$ cat config.mk
export PLATFORM = ihp-sg13g2
export DESIGN_NAME = sram_arbiter_flat
export DESIGN_NICKNAME = d
export VERILOG_FILES = /design/src/rtl/sram_pkg.sv /design/src/rtl/sram_arbiter_if.sv /design/src/rtl/sram_arbiter_rr_pick.sv /design/src/rtl/sram_arbiter.sv /design/src/flat_wrapper.sv
export SDC_FILE = /design/constraint.sdc
export NUM_CORES = 1
export LEC_CHECK = 0
export ABC_AREA = 1
export BUFFER_PORTS_ARGS = -buffer_cell sg13g2_buf_2
export CORE_MARGIN = 18
export CORE_UTILIZATION = 25
export CTS_CLUSTER_DIAMETER = 50
export DETAILED_ROUTE_END_ITERATION = 8
export GPL_TIMING_DRIVEN = 0
export PLACE_DENSITY = 0.51
export SETUP_SLACK_MARGIN = 0.4
export SYNTH_ARGS = -nofsm -noshare
export SYNTH_HDL_FRONTEND = slang
export SYNTH_HIERARCHICAL = 1
export SYNTH_SLANG_ARGS = --single-unit
$ cat constraint.sdc
create_clock -name i_clk -period 1.6 [get_ports i_clk]
set_clock_uncertainty 0.15 [all_clocks]
set_input_delay 0.32 -clock i_clk [delete_from_list [all_inputs] [get_ports i_clk]]
set_output_delay 0.32 -clock i_clk [all_outputs]
set_load 0.01 [all_outputs]
$ cat src/rtl/sram_pkg.sv
// sram_pkg: shared SRAM geometry, arbiter state encoding and loop-region bounds
package sram_pkg;
  localparam int SRAM_AW = 20;
  localparam int SRAM_DW = 16;
  localparam int LOOP_START_ADDR = 352000;
  localparam int LOOP_MAX_ADDR = 671999;
  typedef enum logic [1:0] {S_IDLE, S_WRITE, S_RD_ADDR, S_RD_LATCH} arb_state_e;
endpackage

$ cat src/rtl/sram_arbiter_if.sv
// sram_arbiter_if: requester command/response bus plus SRAM pad pins
interface sram_arbiter_if import sram_pkg::*; #(
  parameter int NUM_REQ = 4,
  parameter int AW = SRAM_AW,
  parameter int DW = SRAM_DW
);
  logic [NUM_REQ-1:0]    i_req;
  logic [NUM_REQ-1:0]    i_we_n;
  logic [NUM_REQ*AW-1:0] i_addr;
  logic [NUM_REQ*DW-1:0] i_wdata;
  logic [NUM_REQ-1:0]    o_grant;
  logic [DW-1:0]         o_rdata;
  logic [NUM_REQ-1:0]    o_rdata_valid;
  logic                  o_busy;
  logic [AW-1:0]         o_sram_addr;
  logic                  o_sram_we_n;
  logic [DW-1:0]         o_sram_wdata;
  logic [DW-1:0]         i_sram_rdata;
  modport slave (
    input  i_req, i_we_n, i_addr, i_wdata, i_sram_rdata,
    output o_grant, o_rdata, o_rdata_valid, o_busy, o_sram_addr, o_sram_we_n, o_sram_wdata
  );
  modport master (
    output i_req, i_we_n, i_addr, i_wdata, i_sram_rdata,
    input  o_grant, o_rdata, o_rdata_valid, o_busy, o_sram_addr, o_sram_we_n, o_sram_wdata
  );
endinterface

$ cat src/rtl/sram_arbiter_rr_pick.sv
// rr_pick: round-robin picker, first set request after last_i with wraparound
module rr_pick #(
  parameter int NUM_REQ = 4,
  parameter int IW = $clog2(NUM_REQ)
) (
  input  logic [NUM_REQ-1:0] req_i,
  input  logic [IW-1:0]      last_i,
  output logic               found_o,
  output logic [IW-1:0]      idx_o
);
  // Descending scan so the smallest offset from last_i is written last and wins
  always_comb begin
    found_o = 1'b0;
    idx_o = '0;
    for (int i = NUM_REQ; i >= 1; i--) begin
      if (req_i[(int'(last_i) + i) % NUM_REQ]) begin
        found_o = 1'b1;
        idx_o = IW'((int'(last_i) + i) % NUM_REQ);
      end
    end
  end
endmodule

$ cat src/rtl/sram_arbiter.sv
// sram_arbiter: round-robin arbiter granting one SRAM word access per request;
// SRAM pins decode only from state and latched command registers
module sram_arbiter import sram_pkg::*; #(
  parameter int NUM_REQ = 4,
  parameter int AW = SRAM_AW,
  parameter int DW = SRAM_DW
) (
  input logic i_clk,
  input logic i_rst,
  sram_arbiter_if.slave bus
);
  localparam int IW = $clog2(NUM_REQ);
  arb_state_e state_q, state_d;
  logic [IW-1:0] rr_q, rr_d, win;
  logic found;
  logic [AW-1:0] cmd_addr_q, cmd_addr_d;
  logic [DW-1:0] cmd_wdata_q, cmd_wdata_d;
  logic [NUM_REQ-1:0] grant_q, grant_d, rvalid_q, rvalid_d;
  logic [DW-1:0] rdata_q, rdata_d;
  rr_pick #(.NUM_REQ(NUM_REQ), .IW(IW)) u_pick (
    .req_i(bus.i_req), .last_i(rr_q), .found_o(found), .idx_o(win)
  );
  always_ff @(posedge i_clk) begin
    if (i_rst) begin
      state_q <= S_IDLE;
      rr_q <= IW'(NUM_REQ - 1);
      cmd_addr_q <= '0;
      cmd_wdata_q <= '0;
      grant_q <= '0;
      rvalid_q <= '0;
      rdata_q <= '0;
    end else begin
      state_q <= state_d;
      rr_q <= rr_d;
      cmd_addr_q <= cmd_addr_d;
      cmd_wdata_q <= cmd_wdata_d;
      grant_q <= grant_d;
      rvalid_q <= rvalid_d;
      rdata_q <= rdata_d;
    end
  end
  // rr_q doubles as the owner of the transaction in flight
  always_comb begin
    state_d = state_q;
    rr_d = rr_q;
    cmd_addr_d = cmd_addr_q;
    cmd_wdata_d = cmd_wdata_q;
    grant_d = '0;
    rvalid_d = '0;
    rdata_d = rdata_q;
    case (state_q)
      S_IDLE: if (found) begin
        rr_d = win;
        cmd_addr_d = bus.i_addr[int'(win)*AW +: AW];
        cmd_wdata_d = bus.i_wdata[int'(win)*DW +: DW];
        grant_d = NUM_REQ'(1) << win;
        state_d = bus.i_we_n[win] ? S_RD_ADDR : S_WRITE;
      end
      S_WRITE: state_d = S_IDLE;
      S_RD_ADDR: state_d = S_RD_LATCH;
      S_RD_LATCH: begin
        rdata_d = bus.i_sram_rdata;
        rvalid_d = NUM_REQ'(1) << rr_q;
        state_d = S_IDLE;
      end
      default: state_d = S_IDLE;
    endcase
  end
  assign bus.o_grant = grant_q;
  assign bus.o_rdata = rdata_q;
  assign bus.o_rdata_valid = rvalid_q;
  assign bus.o_busy = state_q != S_IDLE;
  assign bus.o_sram_we_n = state_q != S_WRITE;
  assign bus.o_sram_addr = state_q == S_IDLE ? '0 : cmd_addr_q;
  assign bus.o_sram_wdata = state_q == S_WRITE ? cmd_wdata_q : '0;
endmodule

$ cat src/flat_wrapper.sv
// flat-port wrapper written by rule: the top's interface ports become plain ports
module sram_arbiter_flat import sram_pkg::*;
#(
  parameter int NUM_REQ = 4,
  parameter int AW = SRAM_AW,
  parameter int DW = SRAM_DW
)
  (i_clk, i_rst, bus_i_req, bus_i_we_n, bus_i_addr, bus_i_wdata, bus_i_sram_rdata, bus_o_grant, bus_o_rdata, bus_o_rdata_valid, bus_o_busy, bus_o_sram_addr, bus_o_sram_we_n, bus_o_sram_wdata);
  sram_arbiter_if #(.NUM_REQ(NUM_REQ), .AW(AW), .DW(DW)) bus_i ();
  input logic i_clk;
  input logic i_rst;
  input wire logic [$bits(bus_i.i_req)-1:0] bus_i_req;
  input wire logic [$bits(bus_i.i_we_n)-1:0] bus_i_we_n;
  input wire logic [$bits(bus_i.i_addr)-1:0] bus_i_addr;
  input wire logic [$bits(bus_i.i_wdata)-1:0] bus_i_wdata;
  input wire logic [$bits(bus_i.i_sram_rdata)-1:0] bus_i_sram_rdata;
  output wire logic [$bits(bus_i.o_grant)-1:0] bus_o_grant;
  output wire logic [$bits(bus_i.o_rdata)-1:0] bus_o_rdata;
  output wire logic [$bits(bus_i.o_rdata_valid)-1:0] bus_o_rdata_valid;
  output wire logic [$bits(bus_i.o_busy)-1:0] bus_o_busy;
  output wire logic [$bits(bus_i.o_sram_addr)-1:0] bus_o_sram_addr;
  output wire logic [$bits(bus_i.o_sram_we_n)-1:0] bus_o_sram_we_n;
  output wire logic [$bits(bus_i.o_sram_wdata)-1:0] bus_o_sram_wdata;
  assign bus_i.i_req = bus_i_req;
  assign bus_i.i_we_n = bus_i_we_n;
  assign bus_i.i_addr = bus_i_addr;
  assign bus_i.i_wdata = bus_i_wdata;
  assign bus_i.i_sram_rdata = bus_i_sram_rdata;
  assign bus_o_grant = bus_i.o_grant;
  assign bus_o_rdata = bus_i.o_rdata;
  assign bus_o_rdata_valid = bus_i.o_rdata_valid;
  assign bus_o_busy = bus_i.o_busy;
  assign bus_o_sram_addr = bus_i.o_sram_addr;
  assign bus_o_sram_we_n = bus_i.o_sram_we_n;
  assign bus_o_sram_wdata = bus_i.o_sram_wdata;
  sram_arbiter #(.NUM_REQ(NUM_REQ), .AW(AW), .DW(DW)) u_core (.i_clk(i_clk), .i_rst(i_rst), .bus(bus_i));
endmodule
# Yosys cells after proc, flatten, opt, wreduce, memory -nomap -nowiden
# Index checks and enable logic that the tools add are counted.
[totals]
reg_bits = 64
output_inout_bits = 62
[op_classes]
magnitude_cmp = 5
muxes = 27
n_reduce_logical = 10
n_mul = 1
eq_ne = 5
shifts = 4
n_addsub = 4
bitwise = 7
[op_table]
columns = ["op", "n"]
rows = [
  ["$shiftx 80x32->20", 1],
  ["$shiftx 64x7->16", 1],
  ["$mux 20", 1],
  ["$lt 3x4->1 const B", 4],
  ["$mux 16", 1],
  ["$mux 1", 13],
  ["$mux 2", 6],
  ["$reduce_or 2->1", 6],
  ["$bmux 1 s2", 5],
  ["$shl 1x2->4 const A", 2],
  ["$pmux 2 s3", 1],
  ["$mul 2x3->5 const B", 1],
  ["$add 2x1->2 const B", 2],
  ["$add 2x2->2 const B", 2],
  ["$and 1x1->1 const A", 4],
  ["$eq 2x2->1 const B", 2],
  ["$ne 2x1->1 const B", 2],
  ["$lt 2x3->1 const B", 1],
  ["$not 1->1", 3],
  ["$reduce_or 3->1", 1],
  ["$eq 2x1->1 const B", 1],
  ["$logic_not 2->1", 1],
  ["$reduce_and 2->1", 1],
  ["$reduce_bool 2->1", 1],
]

# Depth between registers and ports, before layout
# Gate-level depths: netlist of the first run.
[logic_depth]
ltp_word = 15
mapped_depth = 17

# Hierarchy
# The synthesis of the first run kept the hierarchy.
[modules_own_cells]
columns = ["mod", "area_per_inst_um2", "cells_per_inst", "seq_area_each_um2", "instances"]
rows = [
  ["sram_arbiter", 7074.3, 553, 3135.3, 1],
  ["rr_pick", 337.4, 39, 0.0, 1],
]

# Worst setup path after synthesis of the first run
# No wires, ideal clock.
[synth_timing]
path_kind = "reg-to-reg"
start = "register u_core.rr_q[0]"
end = "register u_core.cmd_addr_q[15]"
setup_time_ns = 0.118
required_time_ns = 1.332
slack_ns = 0.079
n_path_buf = 3
arrival_ns = 1.253
path_stages_with_launch = 15
period_less_slack_ns = 1.521
cell_sequence = "dfrbpq_1 > xnor2_1 > nor2_1 > nor2_2 > nand2_2 > nand3_1 > nand2_2 > buf_2 > inv_2 > buf_4 > buf_2 > nand2_1 > nand3_1 > nand3_1 > nand2_1"
[synth_via]
elab_chain_len = 10
elab_cells_between_ends = 27
[synth_rtl]
columns = ["element", "line", "text"]
rows = [
  ["start: declaration", "sram_arbiter.sv:14", "logic [IW-1:0] rr_q, rr_d, win;"],
  ["start signal: assignment", "sram_arbiter.sv:26", "rr_q <= IW'(NUM_REQ - 1);"],
  ["start signal: assignment", "sram_arbiter.sv:34", "rr_q <= rr_d;"],
  ["$add 2x1->2", "sram_arbiter_rr_pick.sv:16, sram_arbiter_rr_pick.sv:18", ""],
  ["$bmux 1 s2", "sram_arbiter_rr_pick.sv:16", "if (req_i[(int'(last_i) + i) % NUM_REQ]) begin"],
  ["$mux 1 (implied by the code) (2 in series)", "sram_arbiter_rr_pick.sv:16", ""],
  ["$mux 2 (3 in series)", "sram_arbiter_rr_pick.sv:16", ""],
  ["$mux 2 (*)", "sram_arbiter_rr_pick.sv:16", ""],
  ["net u_core.win[0]", "sram_arbiter.sv:14", ""],
  ["$mul 2x3->5 (*)", "sram_arbiter.sv:54", "cmd_addr_d = bus.i_addr[int'(win)*AW +: AW];"],
  ["$shiftx 80x32->20 (*)", "sram_arbiter.sv:54", ""],
  ["end signal: assignment", "sram_arbiter.sv:35", "cmd_addr_q <= cmd_addr_d;"],
  ["end: declaration", "sram_arbiter.sv:16", "logic [AW-1:0] cmd_addr_q, cmd_addr_d;"],
]
# Mark *: on every way through the listed nets, which the timed path passes. The rest lies on a longest branch. The select of a mux whose other input is x is not followed.
# A chain may end at the register's enable or synchronous reset.

# Worst setup path after layout of the first run
[layout_timing]
start = "register u_core.rr_q[0]"
end = "register u_core.cmd_addr_q[0]"
# Same word-level chain as after synthesis.

==> impl_metrics.env, run 1 <==
export IMPL_fillers=1818
export IMPL_layout_drive_gt1_share=0.449
export IMPL_cp_common_cell="nand2_2"
export IMPL_critPathLaunchType="flip-flop"
export IMPL_cts_hold_buf=0
export IMPL_grt_max_degree=17
export IMPL_crit_buf_inv=8
export IMPL_peakVddDrop_mv=20.0
export IMPL_clkTransAtPathRegs_ps=30
export IMPL_clkPwrFrac=0.169
export IMPL_drt_first_pass_iters=4
export IMPL_final_common_cell="buf_2"
export IMPL_whs_ps=79.5
export IMPL_period_minus_slack_ps=1670
export IMPL_cp_top_family="buffers and inverters"
export IMPL_cts_buffer_depth=2
export IMPL_io_pins=232
export IMPL_die_area_mm2=0.0433
export IMPL_power_frac_comb=0.611
export IMPL_fin_crit_sh=1.05
export IMPL_die_h_um=208
export IMPL_pre_cts_ws_ps=-752
export IMPL_setup_ws_ps=-74.8
export IMPL_p_sw_frac=0.307
export IMPL_io_buffers=230
export IMPL_initial_core_util=0.254
export IMPL_rsz0062_at_grt="yes"
export IMPL_slew_headroom=0.920
export IMPL_yosysUniqueCellTypes=23
export IMPL_clock_sinks=64
export IMPL_vias=5027
export IMPL_cp_slowest_stage_delay_ps=190
export IMPL_final_antenna_net_count=0
export IMPL_areaGrowthSynthToFinish_pct=88.6
export IMPL_required_ps=1640
export IMPL_regArea_mm2=0.00314
export IMPL_end_kind="flip-flop"
export IMPL_slew_viol_final=0
export IMPL_die_w_um=208
export IMPL_hold_viol_final=0
export IMPL_setup_violations=33
export IMPL_antenna_found_initial=0
export IMPL_synth_area_mm2=0.00741
export IMPL_synth_area_leader_cell="dfrbpq_1"
export IMPL_root_buffer="buf_8"
export IMPL_yosys_register_bits=64
export IMPL_routedWlPerCell_um=27.1
export IMPL_core_mm2=0.0292
export IMPL_synth_area_leaders="dfrbpq_1 (42%), nand2_1 (23%), nand3_1 (14%)"
export IMPL_syn_area_per_cell_um2=12.5
export IMPL_track_usage=0.0826
export IMPL_max_cap_violations=0
export IMPL_num_antenna_cells=0
export IMPL_synthCells=592
export IMPL_power_density_mw_per_mm2=947
export IMPL_cts_htree_levels=4
export IMPL_worstSkewPairLatency_ps=300
export IMPL_fin_nets=1172
export IMPL_fmax_mhz=597
export IMPL_num_tap_cells=0
export IMPL_hold_class="input port to flip-flop"
export IMPL_gp_congestion=0.573
export IMPL_stdcell_area_mm2=0.0140
export IMPL_final_cells=1015
export IMPL_p_seq_frac=0.220
export IMPL_tightest_slew_ps=200
export IMPL_p_leak_nw=1080
export IMPL_dpl_hpwl_mm=21.8
export IMPL_grt_pass1_vias=5289
export IMPL_drcViolationCount=0
export IMPL_final_cell_mix="buf_2 (248), nand2_1 (194), nand3_1 (111)"
export IMPL_rows=45
export IMPL_timing_setup_tns_ps=-1030
export IMPL_path_cells="buf_8 > xnor2_1 > nor2_2 > nor2_2 > nand2_2 > nand2_2 > nand2_2 > nand2_2 > buf_8 > inv_8 > buf_16 > buf_16 > buf_16 > buf_16 > buf_1 > nand2_2 > nand3_1 > nand3_1 > nand2_1"
export IMPL_worst_ep_arrival_time_ps=1710
export IMPL_critPathKind="flip-flop to flip-flop"
export IMPL_placed_cells=926
export IMPL_drt_iter0_drc=251
export IMPL_crit_slowest_cell="dfrbpq_2"
export IMPL_p_int_mw=9.17
export IMPL_violations="fanout limit, setup timing"
export IMPL_viasPerCell=4.95
export IMPL_status="finished with violations"
export IMPL_synth_seq_area_share=0.423
export IMPL_yosysWarnings=5
export IMPL_multi_input_area_mm2=0.00403
export IMPL_grt_pass1_wl_mm=38.7
export IMPL_p_sw_mw=4.06
export IMPL_placed_area_mm2=0.0106
export IMPL_cts_buffers=17
export IMPL_drv_fanout=1
export IMPL_wirelength_mm=27.5
export IMPL_tritoncts="done"
export IMPL_yosysTopAreaCellShare=0.423
export IMPL_overflow=0
export IMPL_cp_max_fo=8
-- cell usage after synthesis --
library cell	n
nand2_1	238
nand3_1	111
dfrbpq_1	64
nor2b_1	38
inv_1	28
buf_1	21
buf_2	19
a21oi_1	18
o21ai_1	18
nand2_2	6
nor3_1	5
nor2_1	4
nor2_2	4
nor4_1	4
a22oi_1	3
nand2b_1	3
buf_4	2
buf_8	1
inv_2	1
inv_4	1
tiehi	1
xnor2_1	1
xor2_1	1
-- logic make-up after synthesis --
| kind of cell | share of synthesized area |
|---|---|
| other | 0.000979 |
| xor gates and xnor gates | 0.00392 |
| and+or+nand+nor | 0.450 |
| DFF | 0.423 |
| buffers and inverters | 0.0739 |
| AOI/OAI and AO/OA | 0.0485 |
-- power groups by stage --
stage | clock [mW] | sequential (mW) | combinational [mW]
after global placement | 0 | 2.93 | 4.38
after CTS | 2.29 | 2.91 | 7.18
final | 2.24 | 2.91 | 8.09
after global routing | 2.37 | 2.94 | 8.69
after detailed placement | 0 | 2.92 | 4.74
after floorplan | 0 | 2.92 | 3.03
-- worst paths after layout --
path	start	to	slack, ps	depth (start not counted)
max	u_core/rr_q[0]	u_core/cmd_addr_q[0]	-70	19
min	bus_i_sram_rdata[6]	u_core/bus.o_rdata[6]	80	3
min reg2reg	u_core/bus.o_rdata[13]	u_core/bus.o_rdata[13]	140	2
max reg2reg	u_core/rr_q[0]	u_core/cmd_addr_q[0]	-70	19
-- area by class of cell --
type | count | share of cell area
timing repair buffer | 328 | 0.302
multi-input combinational | 454 | 0.288
sequential | 64 | 0.225
buffer | 43 | 0.0736
clock buffer | 32 | 0.0614
tie | 64 | 0.0332
inverter | 30 | 0.0169
-- sequential cells by signal, summed over array words and instances, names as in the netlist --
register and cells:
u_core/bus.o_grant 4, u_core/bus.o_rdata 16, u_core/bus.o_rdata_valid 4, u_core/cmd_addr_q 20
u_core/cmd_wdata_q 16, u_core/rr_q 2, u_core/state_q 2
-- repair_timing --
item / 4_1_cts / 5_1_grt
endpoints found under the setup margin: 94 / 98
gates resized for setup: 196 / 80
pin swaps: 32 / 34
cloned: 0 / 0
setup buffers: 39 / 18
-- metrics by stage --
stage	power (mW)	utilization
6_report	13.2	0.478
3_5_place_dp	7.66	0.364
2_1_floorplan	5.95	-
3_3_place_gp	7.31	0.354
5_1_grt	14.0	0.478
4_1_cts	12.4	0.450
-- routing by layer --
metal	vias up	GRT usage	wire length [um]
Metal4	0	0.00143	403
Metal3	71	0.137	12400
Metal5	-	0	0
Metal1	2735	-	-
Metal2	2221	0.198	14700
-- tightest hold or removal path, stage by stage --
cell	delay, ps
buf_2	60
o21ai_1	90
a21oi_1	30
Power figures use the tool's default switching activity.
==> inputs of run 2 (changes only) <==
Settings changed: SKIP_CTS_REPAIR_TIMING set to 1.
Clock period 1.6 ns to 1.4 ns, I/O delays scaled along.
==> run 2 against run 1 <==
Compared with the run above: the flow still finishes with violations (fanout limit, setup timing); highest routed layer unchanged; sequential power rose by 15%; setup slack worse by 200 ps; die area unchanged; critical path type unchanged; combinational power grew 4.3%.
==> impl_metrics.env, run 2 (synthesis gave the netlist of run 1 again) <==
export IMPL_clkTransAtPathRegs_ps=30
export IMPL_vias=4877
export IMPL_io_pins=232
export IMPL_fin_crit_sh=1.19
export IMPL_die_h_um=208
export IMPL_grt_pass1_wl_mm=37.5
export IMPL_required_ps=1430
export IMPL_drcViolationCount=0
export IMPL_cts_htree_levels=4
export IMPL_hold_class="input port to flip-flop"
export IMPL_setup_ws_ps=-270
export IMPL_die_w_um=208
export IMPL_drt_first_pass_iters=4
export IMPL_rsz0062_at_grt="yes"
export IMPL_cts_buffers=17
export IMPL_p_total_mw=14.3
export IMPL_max_cap_violations=0
export IMPL_power_frac_comb=0.588
export IMPL_dpl_hpwl_mm=22.0
export IMPL_hold_viol_final=0
export IMPL_p_sw_mw=4.51
export IMPL_timing_setup_tns_ps=-9110
export IMPL_p_int_mw=9.84
export IMPL_routedWlPerCell_um=27.1
export IMPL_period_minus_slack_ps=1670
export IMPL_grt_pass1_vias=5033
export IMPL_critPathKind="flip-flop to flip-flop"
export IMPL_p_sw_frac=0.314
export IMPL_final_common_cell="buf_2"
export IMPL_fin_nets=1163
export IMPL_cp_max_fo=8
export IMPL_largest_register_ffs=20
export IMPL_antenna_found_initial=0
export IMPL_fmax_mhz=599
export IMPL_whs_ps=37.3
export IMPL_drv_fanout=1
export IMPL_crit_slowest_cell="dfrbpq_2"
export IMPL_grt_max_degree=17
export IMPL_worst_ep_arrival_time_ps=1700
export IMPL_slew_viol_final=0
export IMPL_p_seq_frac=0.233
export IMPL_placed_cells=926
export IMPL_tightest_slew_ps=186
export IMPL_overflow=0
export IMPL_areaGrowthSynthToFinish_pct=83.9
export IMPL_die_area_mm2=0.0433
export IMPL_slew_headroom=0.926
export IMPL_io_buffers=230
export IMPL_dr_wl_metal4_um=150
export IMPL_power_density_mw_per_mm2=1050
export IMPL_core_mm2=0.0292
export IMPL_cp_slowest_stage_delay_ps=190
export IMPL_path_cells="buf_8 > xnor2_1 > nor2_2 > nor2_2 > nand2_2 > nand3_1 > nand2_2 > buf_8 > inv_8 > buf_16 > buf_16 > buf_8 > buf_16 > nand2_1 > nand3_1 > nand3_1 > nand2_1"
export IMPL_final_cell_mix="buf_2 (242), nand2_1 (200), nand3_1 (111)"
export IMPL_critPathLaunchType="flip-flop"
export IMPL_final_core_util=0.466
export IMPL_final_antenna_net_count=0
export IMPL_setup_violations=52
export IMPL_initial_core_util=0.254
export IMPL_clkPwrFrac=0.179
export IMPL_violations="fanout limit, setup timing"
export IMPL_regMostFlops="u_core/cmd_addr_q"
export IMPL_status="finished with violations"
export IMPL_layout_drive_gt1_share=0.445
export IMPL_peakVddDrop_mv=28.5
export IMPL_num_antenna_cells=0
export IMPL_num_tap_cells=0
export IMPL_metal2_length_mm=14.9
export IMPL_cts_buffer_depth=2
export IMPL_p_leak_nw=1090
export IMPL_final_cells=1005
export IMPL_drt_iter0_drc=190
export IMPL_viasPerCell=4.85
export IMPL_clock_sinks=64
export IMPL_end_kind="flip-flop"
export IMPL_wl_metal3_mm=12.1
export IMPL_worstSkewPairLatency_ps=300
export IMPL_rows=45
export IMPL_gp_congestion=0.591
export IMPL_root_buffer="buf_8"
export IMPL_tritoncts="done"
export IMPL_track_usage=0.0806
export IMPL_wirelength_mm=27.2
-- run 2: cell types whose count changed in the layout (fill, tap and decap cells not counted), sizes merged --
| cell | before | now |
|---|---|---|
| buf | 403 | 393 |
-- run 2: power groups by stage --
stage / clock (mW) / combinational [mW] / sequential (mW)
final: 2.56 / 8.44 / 3.35
after detailed placement: 0 / 5.42 / 3.35
after global placement: 0 / 4.98 / 3.35
after CTS: 2.63 / 5.44 / 3.32
after global routing: 2.72 / 9.07 / 3.38
after floorplan: 0 / 3.47 / 3.34
-- run 2: final timing paths --
check | startpoint | to | slack [ps] | cells past startpoint
setup / recovery | u_core/rr_q[0] | u_core/cmd_wdata_q[14] | -270 | 17
hold / removal | bus_i_sram_rdata[4] | u_core/bus.o_rdata[4] | 40 | 3
setup reg to reg | u_core/rr_q[0] | u_core/cmd_wdata_q[14] | -270 | 17
hold reg to reg | u_core/cmd_wdata_q[7] | u_core/cmd_wdata_q[7] | 130 | 2
-- run 2: layout make-up --
cell class                      instances  area, um2
Buffer                                 43        996
Inverter                               30        225
Multi-Input combinational cell        454       4050
Fill cell                            1844      15600
Tie cell                               64        464
Clock buffer                           31        851
Timing Repair Buffer                  319       3890
Sequential cell                        64       3150
-- run 2: critical path: cells and delay by family, from the launching register on --
family | cells | cell delay, ps
buffers and inverters | 7 | 500
xor gates and xnor gates | 1 | 140
and+or+nand+nor | 9 | 540
DFF | 1 | 190
-- run 2: per-layer routing --
layer / vias to the layer above / global-route usage / share of wire
Metal5: - / 0 / 0
Metal4: 0 / 0 / 0.0055
Metal3: 37 / 0.132 / 0.45
Metal2: 2144 / 0.197 / 0.55
Metal1: 2696 / - / -
-- run 2: stage by stage --
stage	cell area, um2	setup WS (ps)
after global routing	13600	-390
after CTS	11500	-972
final	13600	-270
after global placement	10300	-294
after floorplan	8250	30.5
after detailed placement	10600	-943
